===== config.mk =====
export PLATFORM = ihp-sg13g2
export DESIGN_NAME = divider
export DESIGN_NICKNAME = d
export VERILOG_FILES = /design/src/rtl/divider_pkg.sv /design/src/rtl/divider_step.sv /design/src/rtl/divider.sv
export SDC_FILE = /design/constraint.sdc
export NUM_CORES = 1
export LEC_CHECK = 0
export ABC_CLOCK_PERIOD_IN_PS = 2210
export BUFFER_PORTS_ARGS = -buffer_cell sg13g2_buf_2
export CAP_MARGIN = 20
export CORE_MARGIN = 20
export CORE_UTILIZATION = 48
export CTS_CLUSTER_DIAMETER = 50
export DETAILED_ROUTE_END_ITERATION = 12
export MAX_ROUTING_LAYER = Metal4
export PLACE_DENSITY = 0.71
export SLEW_MARGIN = 40
export SYNTH_ARGS = -nofsm -noshare
export SYNTH_HDL_FRONTEND = slang
export SYNTH_SLANG_ARGS = --single-unit

===== constraint.sdc =====
create_clock -name clk -period 2.21 [get_ports clk]
set_input_delay 0.3315 -clock clk [delete_from_list [all_inputs] [get_ports clk]]
set_output_delay 0.3315 -clock clk [all_outputs]
set_load 0.01 [all_outputs]

===== src/rtl/divider_pkg.sv =====
// divider_pkg: shared width, FSM state type and divide-by-zero constants (DIVIDER_DBZ_EARLY_EN)
package divider_pkg;
  localparam int DIV_WIDTH = 32;
  typedef enum logic [1:0] {IDLE, ITER, FIXUP} div_state_t;
  localparam logic [DIV_WIDTH-1:0] DBZ_Q_POS = '1;
  localparam logic [DIV_WIDTH-1:0] DBZ_Q_NEG = DIV_WIDTH'(1);
endpackage


===== src/rtl/divider_step.sv =====
// divider_step: one combinational radix-2 restoring step on unsigned magnitudes
module divider_step
  import divider_pkg::*;
#(
  parameter int WIDTH = DIV_WIDTH
) (
  input  logic [WIDTH-1:0] rem_i,
  input  logic             msb_i,
  input  logic [WIDTH-1:0] dvs_i,
  output logic [WIDTH-1:0] rem_o,
  output logic             q_o
);
  logic [WIDTH:0] partial;
  // shift the next dividend bit in and subtract when the divisor fits
  always_comb begin
    partial = {rem_i, msb_i};
    q_o     = partial >= {1'b0, dvs_i};
    rem_o   = q_o ? partial[WIDTH-1:0] - dvs_i : partial[WIDTH-1:0];
  end
endmodule


===== src/rtl/divider.sv =====
// divider: sequential MIPS DIV/DIVU, LO=quotient HI=remainder; DIVIDER_DBZ_EARLY_EN short-cuts divide-by-zero
module divider
  import divider_pkg::*;
#(
  parameter int WIDTH = DIV_WIDTH,
  parameter int CNT_W = 6
) (
  input  logic             clk,
  input  logic             reset,
  input  logic             start,
  input  logic             signed_op,
  input  logic [WIDTH-1:0] input_1,
  input  logic [WIDTH-1:0] input_2,
  output logic [WIDTH-1:0] hi_output,
  output logic [WIDTH-1:0] lo_output,
  output logic             stall
);
  div_state_t       state_q, state_d;
  logic             sgn_q, sgn_d, dneg_q, dneg_d, vneg_q, vneg_d;
  logic [WIDTH-1:0] dvd_q, dvd_d, dvs_q, dvs_d, rem_q, rem_d, hi_q, hi_d, lo_q, lo_d;
  logic [CNT_W-1:0] cnt_q, cnt_d;
  logic [WIDTH-1:0] step_rem;
  logic             step_q;
  logic [WIDTH-1:0] abs_1, abs_2;

  divider_step #(.WIDTH(WIDTH)) u_step (
    .rem_i(rem_q),
    .msb_i(dvd_q[WIDTH-1]),
    .dvs_i(dvs_q),
    .rem_o(step_rem),
    .q_o  (step_q)
  );

  assign abs_1     = (signed_op && input_1[WIDTH-1]) ? -input_1 : input_1;
  assign abs_2     = (signed_op && input_2[WIDTH-1]) ? -input_2 : input_2;
  assign stall     = reset && ((state_q == IDLE && start) || state_q != IDLE);
  assign hi_output = hi_q;
  assign lo_output = lo_q;

  // next-state: latch magnitudes, iterate, then apply signs to the results
  always_comb begin
    state_d = state_q;
    sgn_d   = sgn_q;
    dneg_d  = dneg_q;
    vneg_d  = vneg_q;
    dvd_d   = dvd_q;
    dvs_d   = dvs_q;
    rem_d   = rem_q;
    cnt_d   = cnt_q;
    hi_d    = hi_q;
    lo_d    = lo_q;
    case (state_q)
      IDLE: if (start) begin
        sgn_d   = signed_op;
        dneg_d  = input_1[WIDTH-1];
        vneg_d  = input_2[WIDTH-1];
        dvd_d   = abs_1;
        dvs_d   = abs_2;
        rem_d   = '0;
        cnt_d   = '0;
        state_d = ITER;
`ifdef DIVIDER_DBZ_EARLY_EN
        if (input_2 == '0) begin
          dvd_d   = DBZ_Q_POS;
          rem_d   = abs_1;
          state_d = FIXUP;
        end
`endif
      end
      ITER: begin
        rem_d   = step_rem;
        dvd_d   = {dvd_q[WIDTH-2:0], step_q};
        cnt_d   = cnt_q + 1'b1;
        state_d = (cnt_q == CNT_W'(WIDTH-1)) ? FIXUP : ITER;
      end
      FIXUP: begin
        lo_d    = (sgn_q && (dneg_q ^ vneg_q)) ? -dvd_q : dvd_q;
        hi_d    = (sgn_q && dneg_q) ? -rem_q : rem_q;
        state_d = IDLE;
      end
      default: state_d = IDLE;
    endcase
  end

  // state registers with synchronous active-low reset that dominates everything
  always_ff @(posedge clk) begin
    if (!reset) begin
      state_q <= IDLE;
      sgn_q   <= 1'b0;
      dneg_q  <= 1'b0;
      vneg_q  <= 1'b0;
      dvd_q   <= '0;
      dvs_q   <= '0;
      rem_q   <= '0;
      cnt_q   <= '0;
      hi_q    <= '0;
      lo_q    <= '0;
    end else begin
      state_q <= state_d;
      sgn_q   <= sgn_d;
      dneg_q  <= dneg_d;
      vneg_q  <= vneg_d;
      dvd_q   <= dvd_d;
      dvs_q   <= dvs_d;
      rem_q   <= rem_d;
      cnt_q   <= cnt_d;
      hi_q    <= hi_d;
      lo_q    <= lo_d;
    end
  end
endmodule

### Yosys cells after proc, flatten, opt, wreduce, memory -nomap -nowiden

Cells that the tools add are included.

* register bits after elaboration: 171
* output and inout bits: 65
* logic and storage cells: 48

* add/sub/neg operators: 6
* order comparisons: 1
* equality and inequality tests: 4
* mux-type cells: 14
* bitwise gates (word level): 1
* reductions and logical operators: 12

Operators by type and width (count)
* 32-bit 2-to-1 mux: 7
* 32-bit negator: 4
* 32-bit case mux with 2 select lines: 2
* 33-bit by 32-bit greater-or-equal comparator with 1-bit output: 1
* 32-bit subtractor: 1
* 6-bit case mux with 2 select lines: 1
* 6-bit by 1-bit adder with 6-bit output, second input constant: 1
* 6-bit by 5-bit equality test with 1-bit output, second input constant: 1
* 1-bit logical AND: 6
* 6-bit 2-to-1 mux: 1
* 2-bit 2-to-1 mux: 2
* 2-bit case mux with 2 select lines: 1
* 2-bit AND reduction: 2
* 2-bit nonzero test: 2
* 2-bit by 1-bit equality test with 1-bit output, second input constant: 1
* 2-bit equality test, second input constant: 1
* 2-bit zero test: 1
* 2-bit inequality test, second input constant: 1
* 1-bit logical OR: 1
* 1-bit XOR: 1

### Logic depth before layout (Yosys ltp)

Gate-level depths: netlist (run 1).

* depth after elaboration: 4
* depth in mapped cells: 16
* mapped depth without buffers: 11

### By module

A second synthesis (run 1) with hierarchy kept.

* cells, all modules: 1604
* area, all modules: 22563.8 um^2

By module, submodules not included
* divider: times used 1, cells each 1163, area each 17830.1 um^2, seq. area each 8377.1 um^2
* divider_step: times used 1, cells each 441, area each 4733.7 um^2, seq. area each 0.0 um^2

### Worst setup path before layout (run 1)

No wires, ideal clock.

* kind: input -> register
* from: in input_1[1]
* to: reg dvd_q[31]
* arrival time: 2.056 ns
* required time: 2.084 ns
* path slack: 0.028 ns
* cell stages on the path: 14
* buffers on the path: 3
* path through: nor4_2 > and4_1 > buf_2 > nand4_1 > or4_1 > buf_1 > or4_1 > buf_2 > or4_1 > or2_1 > or2_1 > o21ai_1 > nand3_1 > a21oi_1

* word-level cells in the longest chain between the ends: 4

RTL lines
* from (decl): RTL line divider.sv:12 `input logic [WIDTH-1:0] input_1,`
* 32-bit negator: RTL line divider.sv:34 `assign abs_1 = (signed_op && input_1[WIDTH-1]) ? -input_1 : input_1;`
* 32-bit 2-to-1 mux: RTL line divider.sv:34
* 32-bit 2-to-1 mux: RTL line divider.sv:53 `IDLE: if (start) begin`
* 32-bit case mux with 2 select lines: RTL line divider.sv:52 `case (state_q)`
* to (signal assigned): RTL line divider.sv:103 `dvd_q <= dvd_d;`
* to (decl): RTL line divider.sv:20 `logic [WIDTH-1:0] dvd_q, dvd_d, dvs_q, dvs_d, rem_q, rem_d, hi_q, hi_d, lo_q, lo_d;`

Every way passes these cells. The select of a mux whose other input is x is not followed.
A chain may end at the register's enable or synchronous reset.

### Worst setup path after layout (run 1)

* from: reg rem_q[22]
* to: reg dvd_q[0]

* word-level cells in the longest chain between the ends: 2

RTL lines
* from (decl): RTL line divider.sv:20
* from (signal assigned): RTL line divider.sv:105 `rem_q <= rem_d;`
* 33-bit by 32-bit greater-or-equal comparator with 1-bit output: RTL line divider_step.sv:17 `q_o = partial >= {1'b0, dvs_i};`
* 32-bit case mux with 2 select lines: RTL line divider.sv:52

Every way passes these cells.

==> reports/metrics.csv, run 1 <==
metric,value,unit
status,"finished, violations left",
failing checks,max-fanout violations,
Critical Path Start Type,register,
placer congestion estimate,0.6556,
Buffers on Ports,132,
CTS H-Tree Depth,5,
CP max FO,4,
post-route core utilization,59.99,%
Metal4 wire len,1.543,mm
area added between synthesis and finish,22.44,%
worst reg2reg path startpoint,rem_q[22]$_SDFFE_PN0P_,
ANT nets after route,0,
"IR drop worst, VDD",0.009742,V
Reg2Reg Setup Slack,0.06,ns
largest cells by area after synthesis,"dfrbpq_1 (39%), nor2_1 (8.4%), xnor2_1 (8.3%)",
Die W,251.7,µm
min Tclk post-route,2.151,ns
first-pass GRT wire length,75.25,mm
Reg2Reg Depth,15,
CTS Sinks,171,
Ports,133,
grt ovf,0,
CTS tree,done,
TritonRoute pass-1 iters,4,
placed instance area,24420,µm²
post-synth cell types,35,
Post-Layout Inst Area,26340,µm²
reg2reg end,dvd_q[0]$_SDFFE_PN0P_,
clock insertion delay at the later pin of the skew report,0.38,ns
PD cells,322.7,nW/µm²
full die area,63350,µm²
Max Cap Viol,0,
Initial Utilization,48.99,%
Routed WL per cell,24.16,µm
worst slew pin tran,0.4936,ns
CP Capture Point,dvd_q[0]$_SDFFE_PN0P_,
post-DP HPWL,39.46,mm
max-fanout violation count,1,
clock transition at the registers of the reported paths,0.03,ns
Metal2 WL,23.60,mm
Diodes inserted,0,
Mapped Area,21510,µm²
Rel. slew slack,80.31,%
vias in the first global route,11720,
Total GRT Usage,13.93,%
total core area,43910,µm²
Clock Skew,0.01927,ns
DRC violations left,0,
leakage dissipation,1223,nW
CP Capture Type,register,
wire length on Metal3,23.68,mm
DR vias,11622,
fin crit share,97.32,%
Max Slew Vio Count,0,
worst min path class,in2reg,
clk buf depth,3,
FP Rows,55,
initial antenna violation count,0,
share of cells above drive strength 1,11.63,%
clk root buf,buf_8,
# setup viols final,0,
average size of a mapped cell,13.82,µm²
Die Ht,251.7,µm
Synth warnings,1,
largest net degree at the start of global routing,17,
final-stage net count,2080,
fmax,464.9,MHz
cts bufs inserted,49,
Yosys reg bits,171,
vias per cell,5.751,
data arrival time of the worst path,2.41,ns
Iteration-0 DRC Markers,608,
CP Data Required Time,2.47,ns
setup TNS,0,ns
cell taking the most area after synthesis,dfrbpq_1,
post-synth top area share,38.94,%
post-synthesis sequential area ratio,38.94,%
Main synth FF type,dfrbpq_1,
Total Wirelength,48.83,mm
WS Path Type,reg2reg,
Cells after Synth,1557,
Crit. Startpoint,rem_q[22]$_SDFFE_PN0P_,
Hold Fails Final Rpt,0,
Tap Count,0,
==> flip-flops by register name (all words and copies together), names as in the netlist <==
register   flops
lo_output     32
state_q        2
hi_output     32
dvs_q         32
rem_q         32
cnt_q          6
dvd_q         32
sgn_q          1
dneg_q         1
vneg_q         1
==> where the power goes <==
part | switching (mW) | internal (mW)
clock | 1.04 | 2.16
sequential | 0.0938 | 4.33
combinational | 0.516 | 0.355
==> synth_stat cells (25+ instances only) <==
master,n
buf_1,112
nand2_1,127
dfrbpq_1,171
nand2b_1,45
nand3_1,26
nor3_1,110
nor2_1,249
a22oi_1,26
nor2b_1,44
xnor2_1,123
o21ai_1,124
xor2_1,52
a21oi_1,93
inv_1,58
a221oi_1,25
==> worst min-delay path by stage <==
stage	start	endpoint	slack (ns)	cells past startpoint
after floorplan	cnt_q[5]$_SDFFE_PN0P_	state_q[1]$_SDFFE_PN0P_	0.26	1
after global placement	lo_output[0]$_SDFFE_PN0P_	lo_output[0]$_SDFFE_PN0P_	0.29	2
after detailed placement	cnt_q[5]$_SDFFE_PN0P_	state_q[1]$_SDFFE_PN0P_	0.29	1
after CTS	input_1[31]	dneg_q$_SDFFE_PN0P_	0.12	3
after global routing	input_1[31]	dneg_q$_SDFFE_PN0P_	0.12	3
final	input_1[31]	dneg_q$_SDFFE_PN0P_	0.15	3
==> worst max-delay path: stages, from the launching register on <==
cell and delay [ns]:
dfrbpq_1 0.20, xor2_1 0.12, nor4_2 0.18, nand4_1 0.18, buf_2 0.13, nor3_2 0.11
a221oi_1 0.09, buf_2 0.12, and3_1 0.08, o21ai_1 0.11, a221oi_1 0.09, buf_2 0.12
buf_1 0.11, mux2_1 0.13, nor3_1 0.15, a21o_1 0.11
==> cells by family after synthesis <==
kind of cell           synth area share (%)
buffers and inverters                 7.052
AND/OR/NAND/NOR                       28.99
flip-flops                            38.94
AO/OA/AOI/OAI                         12.75
other                               0.03374
XOR/XNOR                              11.81
multiplexers                         0.4217
==> per-layer routing <==
| layer | vias up | track usage, % | part of all wire (%) |
|---|---|---|---|
| Metal2 | 5277 | 22.56 | 48 |
| Metal1 | 6073 | - | - |
| Metal3 | 272 | 17.93 | 48 |
| Metal4 | 0 | 0.2214 | 3.2 |
| Metal5 | - | - | 0 |
==> final cells by class <==
cell class	count	area, µm²
Fill cell	2436	17570
Tie cell	171	1241
Timing Repair Buffer	379	3114
Multi-Input combinational cell	1182	11720
Clock inverter	11	59.88
Clock buffer	49	1504
Sequential cell	171	8386
Inverter	58	315.7
==> timing repair <==
action	4_1_cts	5_1_grt
pin swaps	1	31
resized for setup	2	26
setup endpoints to repair	6	51
setup buffers	1	26
endpoints found under the hold margin	0	0
hold buffers	0	0
==> layout by cell type (no fill, tap or decap), types with 4 or more instances in the layout <==
cell type and n:
nand2b_1 43, nand4_1 17, nor4_2 14, nor2_1 248, a21o_1 9, nor3_1 107
mux2_1 5, and4_1 5, inv_1 69, a21oi_1 93, nand2_1 127, dfrbpq_1 166
a221oi_1 25, buf_16 16, and3_1 9, buf_2 148, xnor2_1 123, nor3_2 4
nor4_1 13, or4_1 14, buf_4 4, dfrbpq_2 5, xor2_1 52, o21ai_1 124
a22oi_1 26, nor2b_1 42, buf_8 37, nand3_1 26, tiehi 171, nand3b_1 7
buf_1 223, or2_1 24, and2_1 16
==> per-stage QoR <==
stage          instances  setup WS [ns]  hold WS [ns]  power (mW)
6_report            2021        0.05914        0.1459       8.501
3_5_place_dp        1934       -0.09092        0.2945       5.280
2_1_floorplan       1727        0.02760        0.2614       5.004
3_3_place_gp        1934        0.02481        0.2872       5.260
5_1_grt             2021        -0.1153        0.1243       8.775
4_1_cts             1995        0.01645        0.1206       8.488
No activity file was read; power rests on OpenSTA's default activity.
==> run 2: changes to the inputs <==
- CELL_PAD_IN_SITES_DETAIL_PLACEMENT: unset -> 1
- CELL_PAD_IN_SITES_GLOBAL_PLACEMENT: unset -> 1
- CORE_UTILIZATION: 48 -> 42
- PLACE_DENSITY: 0.71 -> unset
- PLACE_DENSITY_LB_ADDON: unset -> 0.1
==> reports/metrics.csv, run 2 (synthesis results as in run 1) <==
metric,value,unit,change
hold_ws,0.1517,ns,+0.005842 ns
Clock Skew,0.009965,ns,-0.009306 ns
grt ovf,0,,unchanged
Critical Path Start Type,register,,
CTS Sinks,171,,unchanged
share of cells above drive strength 1,12.64,%,+1.0 points
Total GRT Usage,13.92,%,about the same
Initial Utilization,42.66,%,-6.3 points
Reg2Reg Depth,13,,-2
# setup viols final,0,,unchanged
Sequential Area,8395,µm²,+0.11%
Buffers on Ports,132,,unchanged
ANT nets after route,0,,unchanged
initial antenna violation count,0,,unchanged
placer congestion estimate,0.6572,,+0.24%
"IR drop worst, VDD",0.009562,V,-1.8%
largest net degree at the start of global routing,17,,unchanged
full die area,70920,µm²,+12%
WS Path Type,reg2reg,,
Post-Layout Inst Area,26150,µm²,-0.72%
Max Slew Vio Count,0,,unchanged
WHS Path Cells,3,,unchanged
worst slew pin tran,0.4634,ns,-0.03019 ns
combinational fraction of design power,10.4,%,+0.2 points
Total Wirelength,54.87,mm,+12%
"commonest non-fill, non-tap cell in the layout",nor2_1,,
post-DP HPWL,44.16,mm,+12%
clock insertion delay at the later pin of the skew report,0.38,ns,about the same
Final WS setup,0.08244,ns,+0.02330 ns
total core area,50420,µm²,+15%
final-stage net count,2044,,-1.7%
PD cells,327.3,nW/µm²,+1.4%
Die Ht,266.3,µm,+5.8%
fin crit share,96.27,%,-1.1 points
area added between synthesis and finish,21.56,%,
fmax,470.0,MHz,+1.1%
sw frac,20.01,%,+0.58 points
clock transition at the registers of the reported paths,0.03,ns,about the same
placed instance area,24180,µm²,-0.98%
CP Capture Type,register,,
setup TNS,0,ns,unchanged
cts bufs inserted,49,,unchanged
data arrival time of the worst path,2.36,ns,-0.05 ns
Diodes inserted,0,,unchanged
max-fanout violation count,1,,unchanged
Iteration-0 DRC Markers,625,,+2.8%
status,"finished, violations left",,
Hold Fails Final Rpt,0,,unchanged
DR vias,11326,,-2.5%
Max Cap Viol,0,,unchanged
TritonRoute pass-1 iters,4,,unchanged
register share of total power,51.8,%,-0.2 points
vias in the first global route,12360,,+5.5%
Routed WL per cell,27.64,µm,+14%
RSZ-0062 raised after global routing,yes,,
DRC violations left,0,,unchanged
leakage dissipation,1449,nW,+18%
Die W,266.3,µm,+5.8%
first-pass GRT wire length,83.20,mm,+11%
clk buf depth,3,,unchanged
most frequent cells in the layout,"nor2_1 (241), buf_1 (186), tiehi (171), dfrbpq_1 (161), buf_2 (146)",,
multi-input gate area in the final layout,11760,µm²,+0.37%
worst min path class,in2reg,,
vias per cell,5.706,,-0.78%
CP max FO,8,,+4
Rel. slew slack,81.52,%,+1.2 points
failing checks,max-fanout violations,,
min Tclk post-route,2.128,ns,-0.02330 ns
clk root buf,buf_8,,
DP Worst Slack,0.01612,ns,+0.1070 ns
FP Rows,59,,+7.3%
Tap Count,0,,unchanged
P_sw,1.713,mW,+3.7%
Clock Power Share,37.8,%,about the same
Ports,133,,unchanged
CTS tree,done,,
layout filler cell count,3625,,+49%
internal power,6.844,mW,about the same
CP Data Required Time,2.45,ns,-0.02 ns
CTS H-Tree Depth,5,,unchanged
hold buffers post-CTS,0,,unchanged
==> run 2: changes by cell type in the layout (fill, tap and decap cells not counted), sizes merged <==
cell  change
buf      -36
==> run 2: worst paths after layout <==
| check | slack [ns] | end | start |
|---|---|---|---|
| setup / recovery | 0.08 | rem_q[25]$_SDFFE_PN0P_ | dvs_q[9]$_SDFFE_PN0P_ |
| hold / removal | 0.15 | dneg_q$_SDFFE_PN0P_ | input_1[31] |
| setup reg to reg | 0.08 | rem_q[25]$_SDFFE_PN0P_ | dvs_q[9]$_SDFFE_PN0P_ |
| hold reg to reg | 0.30 | hi_output[26]$_SDFFE_PN0P_ | hi_output[26]$_SDFFE_PN0P_ |
==> run 2: worst max-delay path, stage by stage (launching register included) <==
cell and delay [ns]:
dfrbpq_1 0.27, nor2b_1 0.24, nor2_1 0.09, a221oi_1 0.20, nor3_1 0.09, a221oi_1 0.13, and3_1 0.17, o21ai_1 0.08
a221oi_1 0.20, buf_4 0.19, buf_8 0.10, buf_2 0.08, nand3b_1 0.07, nand4_1 0.10
==> run 2: per-stage QoR <==
step / total power, mW / instances / util (%)
finish: 8.558 / 1985 / 51.86
global route: 8.847 / 1985 / 51.86
CTS: 8.549 / 1962 / 51.08
detailed placement: 5.311 / 1901 / 47.96
global placement: 5.285 / 1901 / 47.96
floorplan: 5.004 / 1727 / -
==> run 2: timing repair <==
item                                    4_1_cts  5_1_grt
gates cloned                                  0        0
pin swaps                                     1       35
setup buffers                                 1       25
gates resized for setup                       0       42
endpoints found under the setup margin        1       50
==> run 2: area by class of cell <==
type                    count  area share, %
flip-flops and latches    171          32.11
clock inverters            11         0.2290
multi-input cells        1182          44.98
tie cells                 171          4.746
clock buffers              49          5.752
inverters                  58          1.207
repair buffers            343          10.98
==> run 2: layer usage <==
| metal | part of all wire, % | wire [µm] | global-route usage (%) | up-vias |
|---|---|---|---|---|
| Metal1 | - | - | - | 6003 |
| Metal2 | 48 | 26250 | 21.88 | 5218 |
| Metal3 | 51 | 27910 | 18.65 | 105 |
| Metal4 | 1.3 | 709 | 0 | 0 |
| Metal5 | 0 | 0 | - | - |
==> run 2: power groups by stage <==
| stage | combinational (mW) | sequential, mW | clock [mW] |
|---|---|---|---|
| finish | 0.892 | 4.43 | 3.24 |
| global route | 0.994 | 4.44 | 3.41 |
| CTS | 0.854 | 4.43 | 3.27 |
| detailed placement | 0.849 | 4.46 | 0 |
| global placement | 0.827 | 4.46 | 0 |
| floorplan | 0.599 | 4.40 | 0 |
==> run 3: changes to the inputs <==
- BUFFER_PORTS_ARGS: -buffer_cell sg13g2_buf_2 -> unset
- CORE_UTILIZATION: 42 -> 45
- DONT_BUFFER_PORTS: unset -> 1
==> reports/metrics.csv, run 3 (synthesis results as in run 1) <==
metric,value,unit,change
share of cells above drive strength 1,7.035,%,-5.6 points
initial antenna violation count,0,,unchanged
clock insertion delay at the later pin of the skew report,0.38,ns,about the same
full die area,66890,µm²,-5.7%
Critical Path Start Type,register,,
most frequent cells in the layout,"nor2_1 (243), buf_1 (187), tiehi (171), dfrbpq_1 (158), nand2_1 (126)",,
Tap Count,0,,unchanged
final-stage net count,1921,,-6.0%
biggest cell delay along the critical path,0.21,ns,-0.06 ns
Hold Fails Final Rpt,0,,unchanged
Ports,133,,unchanged
CP bufs+invs,5,,+2
total core area,47060,µm²,-6.7%
max-fanout violation count,1,,unchanged
CP Cell Sequence,xor2_1 > nor3_2 > buf_1 > buf_1 > nand3_1 > buf_4 > nor3_2 > a221oi_1 > and3_1 > o21ai_1 > a221oi_1 > buf_4 > buf_2 > nor3_2 > nand4_1 > nand4_1,,
CP max FO,8,,unchanged
FP Rows,57,,-3.4%
clock transition at the registers of the reported paths,0.03,ns,about the same
# setup viols final,0,,unchanged
Total Wirelength,54.06,mm,-1.5%
Non-Filler Instances,1862,,-6.2%
"commonest non-fill, non-tap cell in the layout",nor2_1,,
largest net degree at the start of global routing,38,,+21
TritonRoute pass-1 iters,5,,+1
min Tclk post-route,2.208,ns,+0.07994 ns
register share of total power,52.1,%,+0.3 points
Diodes inserted,0,,unchanged
clk buf depth,3,,unchanged
CTS tree,done,,
post-route core utilization,53.37,%,+1.5 points
Clock Power Share,38.1,%,+0.3 points
Die W,258.6,µm,-2.9%
CP most frequent cell,nor3_2,,
CP Capture Type,register,,
worst slew pin tran,0.4705,ns,+0.007041 ns
PD cells,338.8,nW/µm²,+3.5%
DR vias,10923,,-3.6%
cts bufs inserted,49,,unchanged
Iteration-0 DRC Markers,512,,-18%
data arrival time of the worst path,2.46,ns,+0.10 ns
"IR drop worst, VDD",0.008732,V,-8.7%
placed instance area,23010,µm²,-4.8%
DRC violations left,0,,unchanged
CP Data Required Time,2.46,ns,about the same
Total GRT Usage,14.47,%,+0.55 points
setup TNS,0,ns,unchanged
Reg2Reg Setup Slack,0.002,ns,-0.08 ns
Placed Instances,1769,,-6.9%
failing checks,max-fanout violations,,
combinational fraction of design power,9.7,%,-0.7 points
Die Ht,258.6,µm,-2.9%
internal power,6.821,mW,-0.34%
vias in the first global route,11796,,-4.6%
Routed WL per cell,29.03,µm,+5.0%
post-DP HPWL,43.01,mm,-2.6%
Max Cap Viol,0,,unchanged
Rel. slew slack,81.24,%,-0.28 points
Slowest cell on crit path,dfrbpq_2,,
clk root buf,buf_8,,
vias per cell,5.866,,+2.8%
ANT nets after route,0,,unchanged
Buffers on Ports,0,,-100%
area added between synthesis and finish,16.75,%,
worst min path class,in2reg,,
placer congestion estimate,0.6566,,about the same
fmax,453.0,MHz,-3.6%
Metal4 wire len,862,µm,+22%
grt ovf,0,,unchanged
first-pass GRT wire length,80.62,mm,-3.1%
CTS H-Tree Depth,5,,unchanged
Initial Utilization,45.71,%,+3.0 points
layout filler cell count,3321,,-8.4%
sw frac,19.81,%,-0.20 points
wire length on Metal3,28.04,mm,+0.48%
WS Path Type,reg2reg,,
leakage dissipation,1306,nW,-9.8%
"delay-heaviest family, CP",simple AND/OR/NAND/NOR gates,,
P_sw,1.686,mW,-1.6%
Max Slew Vio Count,0,,unchanged
Post-Layout Inst Area,25110,µm²,-4.0%
CTS Sinks,171,,unchanged
status,"finished, violations left",,
Metal2 WL,25.15,mm,-4.2%
hold_ws,0.04878,ns,-0.1030 ns
fin crit share,99.89,%,+3.6 points
RSZ-0062 raised after global routing,yes,,
Clock Skew,0.01267,ns,+0.002705 ns
==> run 3: changes by cell type in the layout (fill, tap and decap cells not counted), sizes merged <==
cell	before	now
buf	392	269
==> run 3: power by group through the flow <==
stage                     Sequential, mW  Clock, mW  Combinational (mW)
after floorplan                     4.40          0               0.599
after global placement              4.46          0               0.754
after detailed placement            4.47          0               0.773
after CTS                           4.43       3.27               0.779
after global routing                4.45       3.42               0.921
final                               4.43       3.25               0.828
==> run 3: metal layers <==
metal	part of all wire [%]	GRT usage (%)	up-vias
Metal5	0	-	-
Metal4	1.6	0	0
Metal3	52	19.94	152
Metal2	47	22.01	5019
Metal1	-	-	5752
==> run 3: final timing paths <==
path | endpoint | from | cells after the start
max | rem_q[26]$_SDFFE_PN0P_ | rem_q[12]$_SDFFE_PN0P_ | 16
min | lo_output[19]$_SDFFE_PN0P_ | reset | 2
max reg2reg | rem_q[26]$_SDFFE_PN0P_ | rem_q[12]$_SDFFE_PN0P_ | 16
min reg2reg | state_q[1]$_SDFFE_PN0P_ | cnt_q[5]$_SDFFE_PN0P_ | 1
==> run 3: per-stage QoR <==
stage | total power [mW] | worst slack (ns)
detailed placement | 5.239 | -0.05070
CTS | 8.480 | 0.008093
global placement | 5.215 | 0.02274
finish | 8.508 | 0.002498
floorplan | 5.004 | 0.02760
global route | 8.787 | -0.1017
==> run 3: layout make-up <==
class / instances / area, µm² / share of cell area, %
clock buffers: 49 / 1504 / 5.989
clock inverters: 11 / 59.88 / 0.2384
multi-input cells: 1182 / 11780 / 46.89
repair buffers: 220 / 1818 / 7.239
flip-flops and latches: 171 / 8401 / 33.45
tie cells: 171 / 1241 / 4.941
inverters: 58 / 315.7 / 1.257
==> run 3: what timing repair did <==
item                                    CTS  global route
hold buffers                              0             0
endpoints found under the setup margin   23            46
pin swaps                                 5            39
setup buffers                             4            32
resized for setup                         2            49
